<file path="config.mk">
export PLATFORM = ihp-sg13g2
export DESIGN_NAME = dmem_arbiter_flat
export DESIGN_NICKNAME = d
export VERILOG_FILES = /design/src/rtl/dmem_arb_pkg.sv /design/src/rtl/dmem_arbiter_if.sv /design/src/rtl/dmem_arb_rsp.sv /design/src/rtl/dmem_arbiter.sv /design/src/flat_wrapper.sv
export SDC_FILE = /design/constraint.sdc
export NUM_CORES = 1
export LEC_CHECK = 0
export BUFFER_PORTS_ARGS = -buffer_cell sg13g2_buf_2
export CORE_MARGIN = 20
export CORE_UTILIZATION = 40
export CTS_CLUSTER_DIAMETER = 100
export DETAILED_ROUTE_END_ITERATION = 7
export PLACE_DENSITY = 0.72
export SLEW_MARGIN = 20
export SYNTH_ARGS = -nofsm -noshare
export SYNTH_HDL_FRONTEND = slang
export SYNTH_SLANG_ARGS = --single-unit
</file>
<file path="constraint.sdc">
create_clock -name clk -period 2.8 [get_ports clk]
set_input_delay 0.42 -clock clk [delete_from_list [all_inputs] [get_ports clk]]
set_output_delay 0.42 -clock clk [all_outputs]
set_load 0.02 [all_outputs]
</file>
<file path="src/rtl/dmem_arb_pkg.sv">
// Shared types and defaults for the data-memory arbiter.
package dmem_arb_pkg;

  typedef enum logic [1:0] {
    OWN_IDLE = 2'd0,
    OWN_CPU  = 2'd1,
    OWN_DBG  = 2'd2
  } owner_t;

  localparam logic REQ_CPU = 1'b0;
  localparam logic REQ_DBG = 1'b1;

  localparam int DMEM_ADDR_W = 4;
  localparam int DMEM_DATA_W = 8;

endpackage

</file>
<file path="src/rtl/dmem_arbiter_if.sv">
// One requester's command/response bundle toward the data-memory arbiter.
// Handshake: the master holds req/we/lock/addr/wdata stable until it samples gnt=1;
// the transfer happens in that cycle, and a read returns rdata with a 1-cycle rvalid pulse in the next cycle.
interface dmem_arbiter_if #(
  parameter int ADDR_W = 4,
  parameter int DATA_W = 8
);
  logic              req;
  logic              we;
  logic              lock;
  logic [ADDR_W-1:0] addr;
  logic [DATA_W-1:0] wdata;
  logic              gnt;
  logic              rvalid;
  logic [DATA_W-1:0] rdata;

  modport master (output req, we, lock, addr, wdata, input gnt, rvalid, rdata);
  modport slave  (input req, we, lock, addr, wdata, output gnt, rvalid, rdata);
endinterface

</file>
<file path="src/rtl/dmem_arb_rsp.sv">
// Read-return register for one arbiter port: captures memory data on a read grant
// and pulses rvalid the following cycle; rdata holds until the next read.
module dmem_arb_rsp #(
  parameter int DATA_W = 8
) (
  input  logic              clk,
  input  logic              rst,
  input  logic              rd_i,
  input  logic [DATA_W-1:0] mem_rdata_i,
  output logic              rvalid_o,
  output logic [DATA_W-1:0] rdata_o
);

  logic              rvalid_q;
  logic [DATA_W-1:0] rdata_q, rdata_d;

  always_comb begin
    rdata_d = rdata_q;
    if (rd_i) rdata_d = mem_rdata_i;
  end

  always_ff @(posedge clk or posedge rst) begin
    if (rst) begin
      rvalid_q <= 1'b0;
      rdata_q  <= '0;
    end else begin
      rvalid_q <= rd_i;
      rdata_q  <= rdata_d;
    end
  end

  assign rvalid_o = rvalid_q;
  assign rdata_o  = rdata_q;

endmodule

</file>
<file path="src/rtl/dmem_arbiter.sv">
// Shares the single-port data memory between the CPU and the debug/DMA requester.
// Define DMEM_ARB_RR_EN for round-robin contention; otherwise fixed CPU priority with dbg starvation override.
module dmem_arbiter
  import dmem_arb_pkg::*;
#(
  parameter int ADDR_W     = DMEM_ADDR_W,
  parameter int DATA_W     = DMEM_DATA_W,
  parameter int STARVE_MAX = 4
) (
  input  logic              clk,
  input  logic              rst,
  dmem_arbiter_if.slave     cpu,
  dmem_arbiter_if.slave     dbg,
  output logic              mem_e_o,
  output logic              mem_we_o,
  output logic [ADDR_W-1:0] mem_addr_o,
  output logic [DATA_W-1:0] mem_wdata_o,
  input  logic [DATA_W-1:0] mem_rdata_i,
  output owner_t            owner_o
);

  owner_t owner_q, owner_d;
  logic   gnt_cpu, gnt_dbg;
  logic   dbg_force;  // dbg wins even against an OWN_CPU lock
  logic   dbg_pref;   // dbg wins an IDLE contention

`ifdef DMEM_ARB_RR_EN
  logic last_win_q, last_win_d;

  assign dbg_force = 1'b0;
  assign dbg_pref  = (last_win_q == REQ_CPU);

  always_comb begin
    last_win_d = last_win_q;
    if (gnt_cpu) last_win_d = REQ_CPU;
    else if (gnt_dbg) last_win_d = REQ_DBG;
  end

  always_ff @(posedge clk or posedge rst) begin
    if (rst) last_win_q <= REQ_DBG;
    else     last_win_q <= last_win_d;
  end
`else
  localparam int SCW = $clog2(STARVE_MAX + 1);
  localparam logic [SCW-1:0] STARVE_LIM = SCW'(STARVE_MAX);

  logic [SCW-1:0] starve_cnt_q, starve_cnt_d;

  assign dbg_force = dbg.req && (starve_cnt_q == STARVE_LIM);
  assign dbg_pref  = dbg_force;

  always_comb begin
    starve_cnt_d = starve_cnt_q;
    if (!dbg.req || gnt_dbg)           starve_cnt_d = '0;
    else if (starve_cnt_q != STARVE_LIM) starve_cnt_d = starve_cnt_q + SCW'(1);
  end

  always_ff @(posedge clk or posedge rst) begin
    if (rst) starve_cnt_q <= '0;
    else     starve_cnt_q <= starve_cnt_d;
  end
`endif

  // An owner that drops req releases ownership in the same cycle, so that cycle arbitrates as IDLE.
  always_comb begin
    gnt_cpu = 1'b0;
    gnt_dbg = 1'b0;
    if (!rst) begin
      if (owner_q == OWN_CPU && cpu.req) begin
        if (dbg_force) gnt_dbg = 1'b1;
        else           gnt_cpu = 1'b1;
      end else if (owner_q == OWN_DBG && dbg.req) begin
        gnt_dbg = 1'b1;
      end else if (cpu.req && dbg.req) begin
        if (dbg_pref) gnt_dbg = 1'b1;
        else          gnt_cpu = 1'b1;
      end else begin
        gnt_cpu = cpu.req;
        gnt_dbg = dbg.req;
      end
    end
  end

  always_comb begin
    owner_d = OWN_IDLE;
    if (gnt_cpu && cpu.lock)      owner_d = OWN_CPU;
    else if (gnt_dbg && dbg.lock) owner_d = OWN_DBG;
  end

  always_ff @(posedge clk or posedge rst) begin
    if (rst) owner_q <= OWN_IDLE;
    else     owner_q <= owner_d;
  end

  always_comb begin
    mem_e_o     = gnt_cpu | gnt_dbg;
    mem_we_o    = 1'b0;
    mem_addr_o  = '0;
    mem_wdata_o = '0;
    if (gnt_cpu) begin
      mem_we_o    = cpu.we;
      mem_addr_o  = cpu.addr;
      mem_wdata_o = cpu.wdata;
    end else if (gnt_dbg) begin
      mem_we_o    = dbg.we;
      mem_addr_o  = dbg.addr;
      mem_wdata_o = dbg.wdata;
    end
  end

  assign cpu.gnt = gnt_cpu;
  assign dbg.gnt = gnt_dbg;
  assign owner_o = owner_q;

  dmem_arb_rsp #(.DATA_W(DATA_W)) u_rsp_cpu (
    .clk        (clk),
    .rst        (rst),
    .rd_i       (gnt_cpu & ~cpu.we),
    .mem_rdata_i(mem_rdata_i),
    .rvalid_o   (cpu.rvalid),
    .rdata_o    (cpu.rdata)
  );

  dmem_arb_rsp #(.DATA_W(DATA_W)) u_rsp_dbg (
    .clk        (clk),
    .rst        (rst),
    .rd_i       (gnt_dbg & ~dbg.we),
    .mem_rdata_i(mem_rdata_i),
    .rvalid_o   (dbg.rvalid),
    .rdata_o    (dbg.rdata)
  );

endmodule

</file>
<file path="src/flat_wrapper.sv">
// flat-port wrapper written by rule: the top's interface ports become plain ports
module dmem_arbiter_flat import dmem_arb_pkg::*;
#(
  parameter int ADDR_W     = DMEM_ADDR_W,
  parameter int DATA_W     = DMEM_DATA_W,
  parameter int STARVE_MAX = 4
)
  (clk, rst, mem_e_o, mem_we_o, mem_addr_o, mem_wdata_o, mem_rdata_i, owner_o, cpu_req, cpu_we, cpu_lock, cpu_addr, cpu_wdata, cpu_gnt, cpu_rvalid, cpu_rdata, dbg_req, dbg_we, dbg_lock, dbg_addr, dbg_wdata, dbg_gnt, dbg_rvalid, dbg_rdata);
  dmem_arbiter_if #(.ADDR_W(ADDR_W), .DATA_W(DATA_W)) cpu_i ();
  dmem_arbiter_if #(.ADDR_W(ADDR_W), .DATA_W(DATA_W)) dbg_i ();
  input  logic clk;
  input  logic rst;
  output logic mem_e_o;
  output logic mem_we_o;
  output logic [ADDR_W-1:0] mem_addr_o;
  output logic [DATA_W-1:0] mem_wdata_o;
  input  logic [DATA_W-1:0] mem_rdata_i;
  output owner_t owner_o;
  input wire logic [$bits(cpu_i.req)-1:0] cpu_req;
  input wire logic [$bits(cpu_i.we)-1:0] cpu_we;
  input wire logic [$bits(cpu_i.lock)-1:0] cpu_lock;
  input wire logic [$bits(cpu_i.addr)-1:0] cpu_addr;
  input wire logic [$bits(cpu_i.wdata)-1:0] cpu_wdata;
  output wire logic [$bits(cpu_i.gnt)-1:0] cpu_gnt;
  output wire logic [$bits(cpu_i.rvalid)-1:0] cpu_rvalid;
  output wire logic [$bits(cpu_i.rdata)-1:0] cpu_rdata;
  input wire logic [$bits(dbg_i.req)-1:0] dbg_req;
  input wire logic [$bits(dbg_i.we)-1:0] dbg_we;
  input wire logic [$bits(dbg_i.lock)-1:0] dbg_lock;
  input wire logic [$bits(dbg_i.addr)-1:0] dbg_addr;
  input wire logic [$bits(dbg_i.wdata)-1:0] dbg_wdata;
  output wire logic [$bits(dbg_i.gnt)-1:0] dbg_gnt;
  output wire logic [$bits(dbg_i.rvalid)-1:0] dbg_rvalid;
  output wire logic [$bits(dbg_i.rdata)-1:0] dbg_rdata;
  assign cpu_i.req = cpu_req;
  assign cpu_i.we = cpu_we;
  assign cpu_i.lock = cpu_lock;
  assign cpu_i.addr = cpu_addr;
  assign cpu_i.wdata = cpu_wdata;
  assign cpu_gnt = cpu_i.gnt;
  assign cpu_rvalid = cpu_i.rvalid;
  assign cpu_rdata = cpu_i.rdata;
  assign dbg_i.req = dbg_req;
  assign dbg_i.we = dbg_we;
  assign dbg_i.lock = dbg_lock;
  assign dbg_i.addr = dbg_addr;
  assign dbg_i.wdata = dbg_wdata;
  assign dbg_gnt = dbg_i.gnt;
  assign dbg_rvalid = dbg_i.rvalid;
  assign dbg_rdata = dbg_i.rdata;
  dmem_arbiter #(.ADDR_W(ADDR_W), .DATA_W(DATA_W), .STARVE_MAX(STARVE_MAX)) u_core (.clk(clk), .rst(rst), .cpu(cpu_i), .dbg(dbg_i), .mem_e_o(mem_e_o), .mem_we_o(mem_we_o), .mem_addr_o(mem_addr_o), .mem_wdata_o(mem_wdata_o), .mem_rdata_i(mem_rdata_i), .owner_o(owner_o));
endmodule
</file>
Yosys cells after proc, flatten, opt, wreduce, memory -nomap -nowiden
Cells that the tools add are included.
Storage, ports and cells
  logic and storage cells: 45
  input bits: 40
  memory bits (read-only): 0
  memories kept: 0
  bits in latches: 0
  RAM bits: 0
  output and inout bits: 36
  bits in registers: 23
Cells by class
  add/sub/neg operators: 1
  $mul: 0
  mux-type cells: 20
  divide/modulo/power cells: 0
  reduce and logical (&&, ||, !) cells: 9
  $lt $le $gt $ge: 0
  bitwise gates (word level): 5
  shift-type cells: 0
  equal/unequal tests: 4
Operators with widths (count)
  8-bit two-way mux: 2
  1-bit two-way mux: 12
  4-bit two-way mux: 2
  1-bit logical AND: 6
  3-bit two-way mux: 2
  2-bit two-way mux: 2
  3-bit by 1-bit adder with 3-bit output, second input constant: 1
  3-bit equality test, second input constant: 1
  3-bit != test, second input constant: 1
  1-bit AND: 2
  2-bit by 1-bit equality test with 1-bit output, second input constant: 1
  2-bit equality test, second input constant: 1
  1-bit NOT: 2
  2-bit nonzero test: 1
  1-bit zero test: 1
  1-bit logical OR: 1
  1-bit bitwise OR: 1

Depth between registers and ports, before layout
  depth after elaboration: 10
  depth in mapped cells: 6
  depth with buffers taken out: 4

Modules after synthesis
Synthesis repeated with hierarchy kept, for this count alone.
Unflattened totals
  cell total of the unflattened synthesis: 119
  area total of the unflattened synthesis: 2228.1 µm²
Modules (own cells, without submodules)
  dmem_arb_rsp: cells each 19, instances 2, seq. area each 440.9 µm², area an instance 636.9 µm²
  dmem_arbiter: cells each 81, instances 1, seq. area each 244.9 µm², area an instance 954.4 µm²

Least setup slack after synthesis
No wires, ideal clock.
  path kind: input port to output port
  start: in rst
  end: out mem_addr_o[2]
  path slack: 958 ps
  stages: 6
  required time: 2380 ps
  buffers on the path: 2
  arrival: 1422 ps
  path through: inv_1 > nand2_1 > or2_2 > buf_8 > buf_8 > o21ai_1
On the way
  word-level cells in the longest chain between the ends: 3
  elaborated cells between the ends (all ways): 4
  those cells by class: 4 x mux
Ends and longest elaborated chain
  start, declared: RTL line flat_wrapper.sv:12  | input logic rst;
  1-bit two-way mux: RTL line dmem_arbiter.sv:68  | if (!rst) begin
  4-bit two-way mux: RTL line dmem_arbiter.sv:104  | end else if (gnt_dbg) begin
  4-bit two-way mux *: RTL line dmem_arbiter.sv:100  | if (gnt_cpu) begin
  end, declared: RTL line flat_wrapper.sv:15  | output logic [ADDR_W-1:0] mem_addr_o;
Every way passes the cells marked *; elsewhere a longest branch is shown, timed or not.

Worst setup path after layout
  start: in rst
  end: out mem_addr_o[0]
The elaborated chain is that of the path after synthesis.

==> results <==
- The run finished with clean final reports.
- The max-fanout violation count came to 0.
- The final-layout setup total negative slack is 0 ns.
- Once the clock tree was built, the setup fixing pass inserted 0 buffers.
- In the synthesized netlist, the number of instances is 116.
- The endpoint arrival time on the critical path is 1.38 ns.
- Setup violations remaining at the end of the flow were counted as 0.
- Entering global routing, the biggest net connects 9 pins.
- Summing every instance area after synthesis gives 2126 um^2.
- The number of antenna diodes in the final layout is 0.
- In this design, the stage delay of the slowest critical-path cell is 0.17 ns.
- For the pin with the worst max-slew slack, the measured transition is 0.2253 ns.
- The type of destination of the critical path is an output pin.
- The number of global-route vias before repair is approximately 1200.
- In the detailed route, the total length drawn on Metal3 is 2754 um.
- The die footprint is 12750 um^2.
- Traced cell by cell, the critical path runs through buf_2, inv_1, nand2_1, or2_2, buf_1, buf_1, o21ai_1, buf_2.
- Global routing finished with a remaining overflow of 0.
- The category of the worst setup path launch point is an input port.
- Synthesis instantiated 21 different standard cells from the library.
- The number of hold violations in the final report is 0.
- After the first detailed-routing iteration, the DRC count stood at 42.
- Of all cell types, the one taking the most synthesized area is sg13g2_dfrbpq_1.
- The worst-skew pair later-pin latency is 0.19 ns.
- The total via count after detailed routing is 1093.
- The area inside the core boundary is 4932 um^2.
- The library cell used most frequently in the layout, excluding fill and tap cells, is sg13g2_buf_2.
- The cell with the biggest individual delay on the critical path is sg13g2_or2_2.
- The data required time at the worst endpoint is 2.38 ns.
- In this run the tightest slew margin relative to its limit is around nine tenths.
- The cell area after layout is 2849 um^2.
- For this run, design rule violations remaining after detail routing come to 0.
- In the detailed route, the total length drawn on Metal4 is 64 um.
- TritonCTS built the clock tree.
- Net switching is 20.94% of the power.
- Per report_power, the combinational group accounts for about a fifth of the total.
- The routed design could run at a clock period as short as 1.797 ns.
- The first TritonRoute pass finished after 4 iterations.
- The clock tree skew after final layout is 0.004743 ns.
- The initial antenna violation count is 0.
- The critical path class is input port to output pin.
- The post-route antenna net violation count is 0.
- After detailed routing, the average wire length per cell comes to 27.40 um.
- Global routing consumed, over all layers together, around 6.3% of the routing resources.
- After synthesis, the cell types taking the most area are sg13g2_dfrbpq_1, sg13g2_mux2_1, sg13g2_o21ai_1.
- For this block, the routed nets add up to 5507 um of wire.
- The synthesized netlist net count is about 160.
- The fraction of power consumed by the clock network is around 16%.
- After clock tree synthesis, the clock-pin slew on the worst setup and hold paths is 0.04 ns.
- The max-capacitance violation count is 0.
- The library cells used most frequently in the layout, excluding fill and tap cells, are sg13g2_buf_2, sg13g2_inv_1, sg13g2_dfrbpq_1, sg13g2_mux2_1, sg13g2_o21ai_1.
- The worst hold path belongs to the class flop to flop.
- In the final design database the tool counted 242 nets.
- Sequential cells account for 63.6% of the total power.
- The root buffer cell chosen for the clock tree is sg13g2_buf_4.
- The total power is 0.8271 mW.
- The synthesis-stage register bit count is 23.
- The count of boundary I/O pins is 76.
- IR analysis of the VDD net gives a maximum drop of 0.0008442 V.
- The HPWL after detailed placement is between 4000 and 5000 um.
- No sink is reached through more buffers than the 2 on the longest clock path.
- The ratio of total power to cell area is 290.4 nW/um^2.
- Along the worst path, the maximum fanout reaches 6.
- The commonest register cell after synthesis is sg13g2_dfrbpq_1.
- From left edge to right edge, the die measures about 110 um.
- Sequential elements use around 53% of the synthesized area.
- The signed area change from the synthesized netlist to the final layout is 33.96%.
- The number of max-slew violations in the final report is 0.
- Together, buffers and inverters on the worst path number 5.
- Once the clock tree was built, the resizer swapped 0 gates to a different size.
- The tree built by TritonCTS fans out to 23 sinks.
- The initial standard-cell utilization of the core is about 43%.
- The timing-limited maximum frequency is 556.4 MHz.
- The kind of cell with the highest combined delay along the critical path is buffers and inverters.
- The clock buffer count from CTS is 5.
- The first global-routing pass estimated 8517 um of wire.
- In this run the tool buffered the top-level ports with 75 buffer cells.
- The top-area cell type share of the netlist area is about 53%.
- The via-per-instance ratio is 5.438.
- The number of well taps is 0.
- The leakage power figure is approximately 150 nW.
- The weighted congestion reported at the end of routability-driven placement is ~0.62.
- In this run the mean area of a mapped cell was 18.33 um^2.
- The Yosys warning count is 1.
- The H-tree depth is 2.
- The floorplan has 18 rows.
- The post-route clock period utilization is ~64%.
- The internal power component is 0.6538 mW.
- After clock tree synthesis, the flow added hold-fix buffers numbering 0.
- For this design the total switching power over the nets is 0.1732 mW.
- The placement-stage cell area is about 2800 um^2.
- In the final layout, the share of cells above drive strength 1 is 41.79%.
- Setup repair after global routing left no endpoint under its margin.
- In the final routing, the length of wire on Metal2 measures 2688 um.
- The die extent in y is 112.9 um.
-- cell type report --
class / instances / area (um^2)
Inverter: 22 / 119.8
Sequential cell: 23 / 1127
Timing Repair Buffer: 85 / 753.0
Fill cell: 273 / 2083
Clock inverter: 1 / 5.443
Multi-Input combinational cell: 65 / 771.1
Clock buffer: 5 / 72.58
-- synthesized netlist by cell type (all sizes together), types with 2 or more instances --
cell    number
buf          6
nor2b        3
dfrbpq      23
a21oi        4
nand2        3
o21ai       14
nor2         2
mux2        16
nand3       13
and2         2
and3         2
inv         22
-- state kept, by name (all words and copies together) (netlist names) --
| signal | flops |
|---|---|
| u_core.u_rsp_dbg.rvalid_o | 1 |
| u_core.u_rsp_dbg.rdata_o | 8 |
| u_core.u_rsp_cpu.rvalid_o | 1 |
| u_core.owner_o | 2 |
| u_core.starve_cnt_q | 3 |
| u_core.u_rsp_cpu.rdata_o | 8 |
-- routing by layer --
metal,vias to the layer above,share of wire (%),GRT usage [%]
Metal3,14,50,11.01
Metal5,-,0,0
Metal2,507,49,14.65
Metal4,0,1.2,0
Metal1,572,-,-
-- cell families (layout without fill, tap and decap cells) --
kind of cell	count (synthesis)	in the layout	share of synthesized area (%)
AO/OA/AOI/OAI	19	19	8.874
XOR/XNOR	2	2	1.365
buffers and inverters	28	113	10.75
flip-flops	23	23	52.99
multiplexers	16	16	13.65
AND/OR/NAND/NOR	28	28	12.37
-- through the flow --
stage | utilization (%) | setup WS [ns] | hold slack, ns | std cells
floorplan | - | 0.9582 | 0.3077 | 116
global placement | 56.18 | 1.079 | 0.3084 | 195
detailed placement | 56.18 | 1.008 | 0.3088 | 195
CTS | 57.76 | 1.006 | 0.3238 | 201
global route | 57.76 | 0.8874 | 0.3337 | 201
finish | 57.76 | 1.003 | 0.3209 | 201
-- worst paths after layout --
path                                                  start  slack [ns]  cells after the start                          end
worst max-delay path                                    rst        1.00                      8                mem_addr_o[0]
worst min-delay path            u_core.u_rsp_cpu.rdata_o[3]        0.32                      1  u_core.u_rsp_cpu.rdata_o[3]
worst max register to register       u_core.starve_cnt_q[0]        1.59                      5  u_core.u_rsp_cpu.rdata_o[7]
worst min register to register  u_core.u_rsp_cpu.rdata_o[3]        0.32                      1  u_core.u_rsp_cpu.rdata_o[3]
max in group asynchronous                               rst        1.71                      4       u_core.starve_cnt_q[2]
min in group asynchronous                               rst        0.54                      2       u_core.starve_cnt_q[1]
-- power groups by stage --
| stage | Sequential, mW | Clock [mW] | Combinational, mW |
|---|---|---|---|
| after floorplan | 0.556 | 0 | 0.0629 |
| after global placement | 0.529 | 0 | 0.167 |
| after detailed placement | 0.531 | 0 | 0.169 |
| after CTS | 0.527 | 0.137 | 0.170 |
| after global routing | 0.530 | 0.146 | 0.181 |
| final | 0.526 | 0.134 | 0.168 |
No activity file was read; power rests on OpenSTA's default activity.
